File: src/rtl/fifo_stream_reader.sv
// Read-side engine for the byte FIFO: issues credit-limited pops, absorbs the
// FIFO's one-cycle read latency and re-presents bytes on a valid/ready stream.
module fifo_stream_reader #(
  parameter int DATA_W = 8,
  parameter int CNT_W  = 16
) (
  input  logic              clk,
  input  logic              rst_n,
  input  logic              en,
  input  logic              empty_sig,
  input  logic              under_flow,
  input  logic [DATA_W-1:0] dout,
  output logic              rd_sig,
  output logic [DATA_W-1:0] m_data,
  output logic              m_valid,
  input  logic              m_ready,
  output logic              busy,
  output logic [CNT_W-1:0]  pop_cnt,
  output logic              err
);

  typedef enum logic [1:0] {STOP, RUN, DRAIN} state_e;

  state_e            state_q, state_d;
  logic              inflight_q;
  logic [1:0]        occ_q, occ_d;
  logic              head_q, head_d;
  logic [DATA_W-1:0] mem_q [2];
  logic [CNT_W-1:0]  pop_cnt_q, pop_cnt_d;
  logic              err_q, err_d;

  logic              pop;
  logic              push;
  logic              drop;
  logic              credit_ok;
  logic              wr_idx;

  always_comb begin
    m_valid   = (occ_q != 2'd0);
    m_data    = mem_q[head_q];
    pop       = m_valid & m_ready;
    // occ + inflight - pop < 2, rearranged to stay non-negative
    credit_ok = ({1'b0, occ_q} + {2'b00, inflight_q}) < (3'd2 + {2'b00, pop});
    rd_sig    = (state_q == RUN) & ~empty_sig & credit_ok;
    push      = inflight_q & (occ_q != 2'd2);
    drop      = inflight_q & (occ_q == 2'd2);
    wr_idx    = head_q ^ occ_q[0];
    occ_d     = occ_q + {1'b0, push} - {1'b0, pop};
    head_d    = head_q ^ pop;
    pop_cnt_d = pop_cnt_q + {{(CNT_W-1){1'b0}}, inflight_q};
    err_d     = err_q | under_flow | (rd_sig & empty_sig) | drop;
    busy      = (state_q != STOP) | inflight_q | (occ_q != 2'd0);
    pop_cnt   = pop_cnt_q;
    err       = err_q;
  end

  always_comb begin
    state_d = state_q;
    unique case (state_q)
      STOP:    if (en) state_d = RUN;
      RUN:     if (!en) state_d = DRAIN;
      DRAIN: begin
        if (en)                                   state_d = RUN;
        else if (!inflight_q && occ_q == 2'd0)    state_d = STOP;
      end
      default: state_d = STOP;
    endcase
  end

  always_ff @(posedge clk or negedge rst_n) begin
    if (!rst_n) begin
      state_q    <= STOP;
      inflight_q <= 1'b0;
      occ_q      <= 2'd0;
      head_q     <= 1'b0;
      mem_q[0]   <= '0;
      mem_q[1]   <= '0;
      pop_cnt_q  <= '0;
      err_q      <= 1'b0;
    end else begin
      state_q    <= state_d;
      inflight_q <= rd_sig;
      occ_q      <= occ_d;
      head_q     <= head_d;
      pop_cnt_q  <= pop_cnt_d;
      err_q      <= err_d;
      if (push) mem_q[wr_idx] <= dout;
    end
  end

endmodule
File: config.mk
export PLATFORM = asap7
export DESIGN_NAME = fifo_stream_reader
export DESIGN_NICKNAME = d
export VERILOG_FILES = /design/src/rtl/fifo_stream_reader.sv
export SDC_FILE = /design/constraint.sdc
export NUM_CORES = 1
export LEC_CHECK = 0
export BUFFER_PORTS_ARGS = -buffer_cell BUFx2_ASAP7_75t_R
export CAP_MARGIN = 5
export CORE_MARGIN = 1.5
export CORE_UTILIZATION = 50
export CORNER = WC
export DETAILED_ROUTE_END_ITERATION = 8
export HOLD_SLACK_MARGIN = 12.0
export PLACE_DENSITY_LB_ADDON = 0.05
export SETUP_SLACK_MARGIN = 40.0
export SLEW_MARGIN = 30
export SYNTH_ARGS = -nofsm -noshare
export SYNTH_HDL_FRONTEND = slang
export SYNTH_SLANG_ARGS = --single-unit
File: constraint.sdc
# times in ps, capacitances in fF
create_clock -name clk -period 370 [get_ports clk]
set_input_delay 18.5 -clock clk [delete_from_list [all_inputs] [get_ports clk]]
set_output_delay 18.5 -clock clk [all_outputs]
set_load 1 [all_outputs]
# Word level (Yosys, flattened, before mapping)
# Index checks and enable logic that the tools add are counted.
# classes
eq_ne,7
bitwise,16
magnitude_cmp,4
n_mux,11
addsub,5
n_reduce_logical,8
# ops
op,n
8-bit two-way mux,4
16-bit by 1-bit adder with 16-bit output,1
16-bit bitwise mux,1
8-bit demux with 1-bit select,1
2-bit two-way mux,4
1-bit bitwise AND,6
"2-bit != test, second input constant",3
2-bit one-hot mux with 3 select lines,1
1-bit bitwise OR,5
"2-bit == test, second input constant",2
"2-bit >= comparator, second input constant",2
2-bit logical NOT,2
1-bit NOT with 2-bit output,2
2-bit nonzero test,2
2-bit by 1-bit adder with 3-bit output,1
"2-bit by 1-bit adder with 3-bit output, first input constant",1
3-bit < comparator,1
"3-bit != test, second input constant",1
3-bit AND reduction,1
2-bit by 1-bit adder with 2-bit output,1
"2-bit by 1-bit == test with 1-bit output, second input constant",1
1-bit logical AND,2
"2-bit by 1-bit < comparator with 1-bit output, second input constant",1
2-bit by 1-bit subtractor with 2-bit output,1
other kinds (3),4
# totals
ff_bits,39
inputBits,14
out_inout_bits,28

# Logic depth before layout (Yosys ltp)
# Gate-level depths: netlist (run 1).
# depth
word_depth,8
depth_mapped,6

# Least setup slack after synthesis (run 1)
# Ideal clock, no wire load.
# synth_path
path_kind,register -> register
startpoint,register inflight_q
endpoint,register pop_cnt_q[13] (netlist: pop_cnt[13])
path_slack_ps,-46.8
path_buffers,1
path_stages_with_launch,6
arrival_time_ps,379.4
path_cell_list,DFFASRHQNx1 > BUFx6f > OR5x1 > OR4x1 > OR3x1 > XNOR2x1
# synth_between
elab_chain_cells,1
# synth_lines
item,line,source
start: declaration,25,logic inflight_q;
start signal: assignment,82,inflight_q <= rd_sig;
16-bit by 1-bit adder with 16-bit output,50,"pop_cnt_d = pop_cnt_q + {{(CNT_W-1){1'b0}}, inflight_q};"
via pop_cnt_d[13],29,"logic [CNT_W-1:0] pop_cnt_q, pop_cnt_d;"
end signal: assignment,85,pop_cnt_q <= pop_cnt_d;
end: declaration,29,
# The timed path passes the listed nets, and every way through them passes these cells.
# A chain may end at the register's enable or synchronous reset.

# Worst setup path in the final report (run 1)
# layout_path
startpoint,register pop_cnt_q[3] (netlist: pop_cnt[3])
endpoint,register pop_cnt_q[12] (netlist: pop_cnt[12])
# layout_between
elab_chain_cells,1
# layout_lines
item,line
16-bit by 1-bit adder with 16-bit output,50
via pop_cnt_d[12],29
# The timed path passes the listed nets, and every way through them passes these cells.

==> summary.md, run 1 <==
| Metric | Value |
|---|---|
| Outcome | finished with violations |
| Failing checks | setup timing |
| Most used flip-flop cell after synthesis | DFFASRHQNx1 |
| Area growth syn-to-layout | 48.16% |
| YS warnings | 1 |
| Pwr dens | between 9000 and 10000 nW/µm² |
| Design Area, Final | 43.42 µm² |
| Gp weighted congestion | roughly 0.53 |
| Die ar. | 113.5 µm² |
| I/O pin cnt | 42 |
| Relative slew slack | 0.6545 |
| Aggregate global routing overflow | 0 |
| Synth top area share | 0.5045 |
| Worst-margin pin slew | 110.5 ps |
| Period minus WS final | 384.4 ps |
| Rows | 27 |
| Setup TNS | -69.29 ps |
| Initial DRC Count | 88 |
| Required @ worst endpoint | 424 ps |
| Crit Path Category | reg -> reg |
| Slew Viols, Final | 0 |
| Wirelength per Cell | 1.479 µm |
| H-tree Lvls | 2 |
| DRC violations left | 0 |
| CTS Buf Count | 5 |
| Yosys reg bits | 39 |
| DP Area | approximately 36 µm² |
| CTS clk-pin slew, worst paths | 54 ps |
| Final Core Density | 0.7822 |
| GRT Util Overall | 0.06625 |
| Die width | 10.66 µm |
| Final worst path period share | 1.039 |
| Share of layout cells above drive strength 1 | 0.5274 |
| Synthesized area | 29.31 µm² |
| RSZ-0062 raised after global routing | true |
| Vias per Instance | between 5 and 6 |
| Routed Antenna Nets | 0 |
| Most common cell in the netlist | DFFASRHQNx1 |
| Final nets | 360 |
| CP endpoint kind | flip-flop |
| Cells after Synth | 194 |
| Worst skew pair latency | 79 ps |
| Initial core utilization | 0.5280 |
| DIE HEIGHT | 10.66 µm |
| Vias in the first global route | 2174 |
| Seq/Total Area, Yosys | 0.5045 |
| Final setup viols | 7 |
| Clk root buf | BUFx2 |
| Hold Slack | 17.60 ps |
| Overall routed net length | 593 µm |
| Vias | 2241 |
| Critical path fanouts, max | 5 |
| Final hold vios | 0 |
| Core box area | 55.51 µm² |
| Startpoint types | flip-flop |
| Syn avg cell area | 0.1511 µm² |
| Max IR drop VDD | 3129 µV |
| Dpl hpwl | between 300 and 400 µm |
| TritonRoute pass-1 iters | 3 |
| Post-synth cell types | 23 |
| Worst clock skew | 8.082 ps |
| ANT cells | 0 |
| Post-synthesis async set-or-reset flop share | 1.000 |
| Leakage | 470.6 nW |
| Hold Crit Class | in -> async |
| Clock sinks | 39 |
| Max-Cap Viols | 0 |
| Commonest cells post-synth | DFFASRHQNx1, INVx1, NAND2x1 |
| Global-route wire length before repair | 973 µm |
| CTS max path bufs | 2 |
| Largest net degree at the start of global routing | 40 |
| PortBufs | 41 |
| Area leader, netlist | DFFASRHQNx1 |
| Dpl ws | -2.807 ps |
| Max frequency | ~2600 MHz |
| CTS tree | done |
| Setup ws final | -14.35 ps |
| Crit path arrival time | around 440 ps |
| Synth area leaders | DFFASRHQNx1, NAND2x1, OA21x2, AOI211x1, INVx1 |
-- metrics by stage --
| stage | power [mW] | instances |
|---|---|---|
| after floorplan | 0.2758 | 232 |
| after global placement | 0.3198 | 337 |
| after detailed placement | 0.3212 | 337 |
| after CTS | 0.4153 | 388 |
| after global routing | 0.4467 | 401 |
| final | 0.4289 | 401 |
-- state kept, by name, indices dropped and copies added, names as in the netlist --
signal,cells
state_q,2
err,1
pop_cnt,16
head_q,1
inflight_q,1
mem_q,16
occ_q,2
-- where the power goes --
part           total [mW]  leakage, nW  switching (mW)  internal (mW)
clock              0.0544         10.8          0.0306         0.0237
sequential          0.157         89.9          0.0292          0.127
combinational       0.218          370          0.0918          0.126
total               0.429          471           0.152          0.277
-- worst max-delay path, stage by stage (launching register included) --
cell         delay, ps
DFFASRHQNx1        101
OR5x1               86
OR4x1               83
BUFx3               40
OAI21x1             16
AND2x2              33
-- area by class of cell --
cell class,instances,area (µm²)
inverters,32,1.458
fillers,289,12.09
multi-input cells,113,13.36
well taps,54,1.575
clock buffers,8,0.7144
repair buffers,116,9.827
flip-flops and latches,39,14.78
tie cells,39,1.706
-- final timing paths --
| path | startpoint | to | slack [ps] | depth (start not counted) |
|---|---|---|---|---|
| worst min register to register | mem_q[3] | mem_q[3] | 81 | 1 |
| worst max-delay path | pop_cnt[3] | pop_cnt[12] | -14 | 5 |
| worst min-delay path | rst_n | mem_q[10] | 18 | 5 |
| worst max register to register | pop_cnt[3] | pop_cnt[12] | -14 | 5 |
| min in group clk | dout[4] | mem_q[4] | 20 | 5 |
| max in group asynchronous | rst_n | mem_q[1] | 301 | 5 |
-- what timing repair did --
| item | 4_1_cts | 5_1_grt |
|---|---|---|
| endpoints found under the hold margin | 61 | 1 |
| setup buffers | 13 | 12 |
| hold buffers | 29 | 1 |
| cloned | 1 | 0 |
| endpoints found under the setup margin | 37 | 38 |
| pin swaps | 21 | 12 |
-- layer usage --
layer,wire length [µm],track usage
M4,52,0.02724
M3,310,0.1398
M5,22,0.01815
M7,0,0
M2,207,0.1362
M6,0,0
-- kinds of logic (layout without fill, tap and decap cells) --
| family | after synthesis | in the layout | synth area share |
|---|---|---|---|
| xor gates and xnor gates | 12 | 12 | 0.06716 |
| buffers and inverters | 41 | 156 | 0.07264 |
| DFF | 39 | 39 | 0.5045 |
| other | 1 | 39 | 0.001493 |
| AOI/OAI and AO/OA | 47 | 47 | 0.1905 |
| and+or+nand+nor | 54 | 54 | 0.1637 |
-- cells in the final DEF (no fill, tap or decap), drive strengths merged, types with 9 or more instances in the layout --
master	count
OR3	10
BUF	124
XNOR2	11
NAND2	21
INV	32
AOI21	9
OA21	17
DFFASRHQN	39
TIEHI	39
No activity file was read; power rests on OpenSTA's default activity.
==> run 2, diff against run 1 <==
Clock period 370 ps to 480 ps, I/O delays scaled along.
==> run 2 against run 1 <==
The run now ends clean. Final cell count fell by 9.2%. Core utilization fell by 9.4 points. Register-to-register slack improved by 74 ps. Count of clock-buffer cells in the layout fell by 3. Critical endpoint is now pop_cnt[13]. Largest power group unchanged.
==> summary.md, run 2 (synthesized netlist as in run 1, its figures left out) <==
| Metric | Value |
|---|---|
| Outcome | finished, final reports clean |
| PortBufs | 41 |
| Total power | 0.2777 mW |
| Slew Viols, Final | 0 |
| DRC violations left | 0 |
| Hold Crit Class | in -> reg |
| ANT cells | 0 |
| Global-route wire length before repair | 856 µm |
| Crit-path cells | OR5x1, OR4x1, OR3x1, XNOR2x1 |
| Dpl hpwl | around 380 µm |
| Core box area | 55.51 µm² |
| Max frequency | 2379 MHz |
| Max layer used | M5 |
| CTS tree | done |
| Critical path fanouts, max | 5 |
| Routed wl M4 | about 55 µm |
| I/O pin cnt | 42 |
| Initial core utilization | 0.5280 |
| Reg2reg start | pop_cnt[0] |
| Period minus WS final | about 420 ps |
| Critical path's largest stage delay | 119 ps |
| Die width | 10.66 µm |
| Final hold vios | 0 |
| Max-Cap Viols | 0 |
| Aggregate global routing overflow | 0 |
| Gp weighted congestion | 0.5353 |
| Setup TNS | 0 ps |
| Crit Path Category | reg -> reg |
| Initial DRC Count | 42 |
| Worst-margin pin slew | 202.6 ps |
| Crit path max-delay family | simple AND/OR/NAND/NOR gates |
| Slowest stage cell on the critical path | DFFASRHQNx1 |
| RSZ-0062 raised after global routing | false |
| Hold Startpoint | dout[3] |
| Final setup viols | 0 |
| Relative slew slack | 0.3669 |
| Vias | 2026 |
| Area taken by flip-flops and latches | 14.78 µm² |
| Final nets | between 300 and 400 |
| Worst skew pair latency | 81 ps |
| H-tree Lvls | 2 |
| Share of layout cells above drive strength 1 | 0.4065 |
| Crit path arrival time | 475 ps |
| Worst Setup SP | pop_cnt[0] |
| Overall routed net length | between 500 and 600 µm |
| CTS clk-pin slew, worst paths | 62 ps |
| Routed Antenna Nets | 0 |
| Area growth syn-to-layout | 30.30% |
| Worst clock skew | 9.538 ps |
| Vias per Instance | 5.566 |
| Vias in the first global route | 1934 |
| Max IR drop VDD | ~1600 µV |
| CTS max path bufs | 2 |
| Clk root buf | BUFx2 |
| CP endpoint kind | flip-flop |
| GRT Util Overall | 0.05856 |
| Clock sinks | 39 |
| Most common cell after layout, fill and taps aside | BUFx2 |
| Startpoint types | flip-flop |
| Multi-input gate area | 12.35 µm² |
| Final worst path period share | 0.8758 |
| Most frequent cells in the layout | BUFx2, DFFASRHQNx1, TIEHIx1 |
| Fillcell total | 322 |
| Wirelength per Cell | between 1 and 1.5 µm |
| Rows | 27 |
| Required @ worst endpoint | 535 ps |
| M3 Wirelength | 242 µm |
| Largest net degree at the start of global routing | 31 |
| CTS Buf Count | 5 |
| DIE HEIGHT | 10.66 µm |
| Pwr dens | 7272 nW/µm² |
| Die ar. | 113.5 µm² |
| CP Buf/Inv Count | 0 |
| Leakage | 363.6 nW |
| Routed M2 length | 194 µm |
| TritonRoute pass-1 iters | 3 |
run 2: final timing paths:
check | end | slack, ps | cells after the start
hold reg to reg | mem_q[5] | 82 | 1
hold / removal | mem_q[3] | 18 | 5
max in group asynchronous | pop_cnt[3] | 352 | 5
setup / recovery | pop_cnt[13] | 60 | 4
setup reg to reg | pop_cnt[13] | 60 | 4
min in group asynchronous | occ_q[1] | 31 | 5
run 2: through the flow:
step	std cells	util	worst slack, ps	instance area [µm²]	hold slack (ps)
5_1_grt	364	0.6879	51.89	38.19	13.63
4_1_cts	361	0.6837	47.53	37.95	12.20
3_3_place_gp	324	0.6349	67.32	35.24	41.69
3_5_place_dp	324	0.6349	66.96	35.24	42.30
2_1_floorplan	232	-	63.17	30.97	-4.248
6_report	364	0.6879	59.64	38.19	18.11
run 2: power breakdown:
group / leakage [nW] / total, mW / internal [mW] / switching [mW]
logic: 265 / 0.124 / 0.0674 / 0.0563
registers: 89.9 / 0.117 / 0.0980 / 0.0191
clock network: 8.25 / 0.0366 / 0.0107 / 0.0258
run 2: final cells by class:
class	instances	area share
clock inverters	3	0.006109
repair buffers	79	0.1512
tie cells	39	0.04467
multi-input cells	113	0.3234
well taps	54	0.04124
clock buffers	5	0.009546
flip-flops and latches	39	0.3872
inverters	32	0.03666
run 2: tightest hold or removal path, delay by kind of cell:
kind	cells	cell delay, ps
AO/OA/AOI/OAI	2	31
buffers and inverters	3	79
run 2: routing by layer:
metal / global-route usage / vias up
M1: - / 807
M2: 0.1229 / 1083
M3: 0.1156 / 112
M4: 0.02652 / 24
M5: 0.02149 / 0
M6: 0 / 0
M7: 0 / -
run 2: timing repair:
item | CTS | global route
hold buffers | 29 | 2
endpoints found under the setup margin | 0 | 6
resized for setup | 0 | 1
endpoints found under the hold margin | 52 | 2
setup buffers | 0 | 1
==> run 3, diff against run 2 <==
Settings changed: REMOVE_ABC_BUFFERS set to 1.
==> run 3 against run 2 <==
Hold slack gained 1.2 ps. Global-route usage is essentially flat. First-iteration DRC count grew 12%. Final cell count is the same. Sequential share of layout area shrank 0.22 points. Design area grew 0.57%. Clock skew shrank 1.0 ps. Via count grew 0.25%. Sequential power is essentially flat. Worst setup slack gained 2.3 ps. Register-to-register slack gained 2 ps. Critical path type unchanged. Largest power group unchanged.
==> summary.md, run 3 (synthesized netlist as in run 1, its figures left out) <==
| Metric | Value |
|---|---|
| Most frequent cells in the layout | BUFx2, DFFASRHQNx1, TIEHIx1 |
| CTS clk-pin slew, worst paths | just under 60 ps |
| Slew Viols, Final | 0 |
| Die width | 10.66 µm |
| Hold Crit Class | in -> reg |
| DRC violations left | 0 |
| Worst skew pair latency | 81 ps |
| Leakage | 369.0 nW |
| Most common cell after layout, fill and taps aside | BUFx2 |
| Overall routed net length | 507 µm |
| Vias | 2031 |
| Initial DRC Count | 47 |
| Clk root buf | BUFx2 |
| Required @ worst endpoint | 532 ps |
| Stages on worst setup path | 4 |
| CTS Buf Count | 5 |
| Setup ws final | 61.92 ps |
| Area growth syn-to-layout | 31.04% |
| Gp weighted congestion | 0.5368 |
| CP Buf/Inv Count | 0 |
| PortBufs | 41 |
| CP endpoint kind | flip-flop |
| Core box area | 55.51 µm² |
| RSZ-0062 raised after global routing | false |
| Rows | 27 |
| Global-route wire length before repair | ~850 µm |
| Initial core utilization | 0.5280 |
| ANT cells | 0 |
| Outcome | finished, final reports clean |
| Worst-margin pin slew | between 100 and 150 ps |
| Crit path to | pop_cnt[13] |
| Final nets | 323 |
| Critical path fanouts, max | 5 |
| Dpl ws | between 60 and 70 ps |
| Final setup viols | 0 |
| Crit path arrival time | 470 ps |
| Dpl hpwl | 368.1 µm |
| CTS max path bufs | 2 |
| H-tree Lvls | 2 |
| Crit Path Category | reg -> reg |
| DIE HEIGHT | around 11 µm |
| Design Area, Final | 38.40 µm² |
| Share of layout cells above drive strength 1 | 0.4065 |
| Clock sinks | 39 |
| Largest net degree at the start of global routing | 40 |
| Vias per Instance | 5.580 |
| Final hold vios | 0 |
| Startpoint types | flip-flop |
| Worst clock skew | 8.523 ps |
| CTS tree | done |
| Wirelength per Cell | 1.393 µm |
| Hold path depth | 4 |
| Final Core Density | 0.6919 |
| Period minus WS final | 418.1 ps |
| TritonRoute pass-1 iters | 2 |
| DP Area | about 35 µm² |
| Max-Cap Viols | 0 |
| FF-to-FF End | pop_cnt[13] |
| Critical path's largest stage delay | 111 ps |
| Setup TNS | 0 ps |
| Worst Setup SP | pop_cnt[0] |
| Max IR drop VDD | 1966 µV |
| Final worst path period share | 0.8710 |
| Slowest stage cell on the critical path | DFFASRHQNx1 |
| Pwr dens | 7469 nW/µm² |
| Routed Antenna Nets | 0 |
| Vias in the first global route | 1977 |
| Reg-to-reg slack, setup | 62 ps |
| Max frequency | roughly 2400 MHz |
| Total power | 0.2868 mW |
| Reg2reg start | pop_cnt[0] |
| Relative slew slack | 0.5842 |
| I/O pin cnt | 42 |
| GRT Util Overall | 0.05864 |
| Reg2reg path depth | 4 |
| Aggregate global routing overflow | 0 |
| Crit-path cells | OR5x1, OR4x1, OR3x1, XNOR2x1 |
| Crit path max-delay family | simple AND/OR/NAND/NOR gates |
| Die ar. | between 100 and 150 µm² |
==> run 3: cell types whose count changed in the layout (fill, tap and decap cells not counted), sizes merged <==
cell	delta
BUF	+2
INV	-2
==> run 3: cell type report <==
cell class	instances	area (µm²)
Tap cell	54	1.575
Clock buffer	7	0.6415
Clock inverter	1	0.08748
Multi-Input combinational cell	113	12.35
Inverter	32	1.400
Timing Repair Buffer	79	5.861
Fill cell	320	17.10
Sequential cell	39	14.78
Tie cell	39	1.706
==> run 3: routing by layer <==
| metal | vias to the layer above | routed length (µm) | GRT usage |
|---|---|---|---|
| M1 | 807 | - | - |
| M2 | 1086 | 185 | 0.1221 |
| M3 | 110 | 243 | 0.1123 |
| M4 | 28 | 49 | 0.02473 |
| M5 | 0 | 29 | 0.02890 |
| M6 | 0 | 0 | 0 |
| M7 | - | 0 | 0 |
==> run 3: worst min path at each step <==
stage	start	end	slack (ps)
6_report	m_ready	occ_q[0]	19
5_1_grt	dout[4]	mem_q[4]	16
4_1_cts	m_ready	occ_q[0]	17
3_5_place_dp	en	state_q[1]	41
3_3_place_gp	en	state_q[1]	42
2_1_floorplan	rst_n	err	-4
==> run 3: repair_timing <==
item / in CTS / in global routing
hold buffers: 29 / 0
setup endpoints to repair: 0 / 9
setup buffers: 0 / 4
endpoints found under the hold margin: 61 / 0
==> run 3: power breakdown <==
part           total, mW  internal (mW)  switching, mW
registers          0.117         0.0980         0.0194
clock network     0.0422         0.0176         0.0246
logic              0.127         0.0697         0.0571
==> run 3: worst register-to-register path, stage delays in order, from the launching register on <==
cell	delay (ps)
DFFASRHQNx1	111
OR5x1	103
OR4x1	92
OR3x1	64
XNOR2x1	21
==> run 3: metrics by stage <==
step | std cells | hold WS, ps
finish | 364 | 19.34
global route | 364 | 15.62
CTS | 360 | 17.20
detailed placement | 323 | 41.39
global placement | 323 | 41.96
floorplan | 223 | -4.248
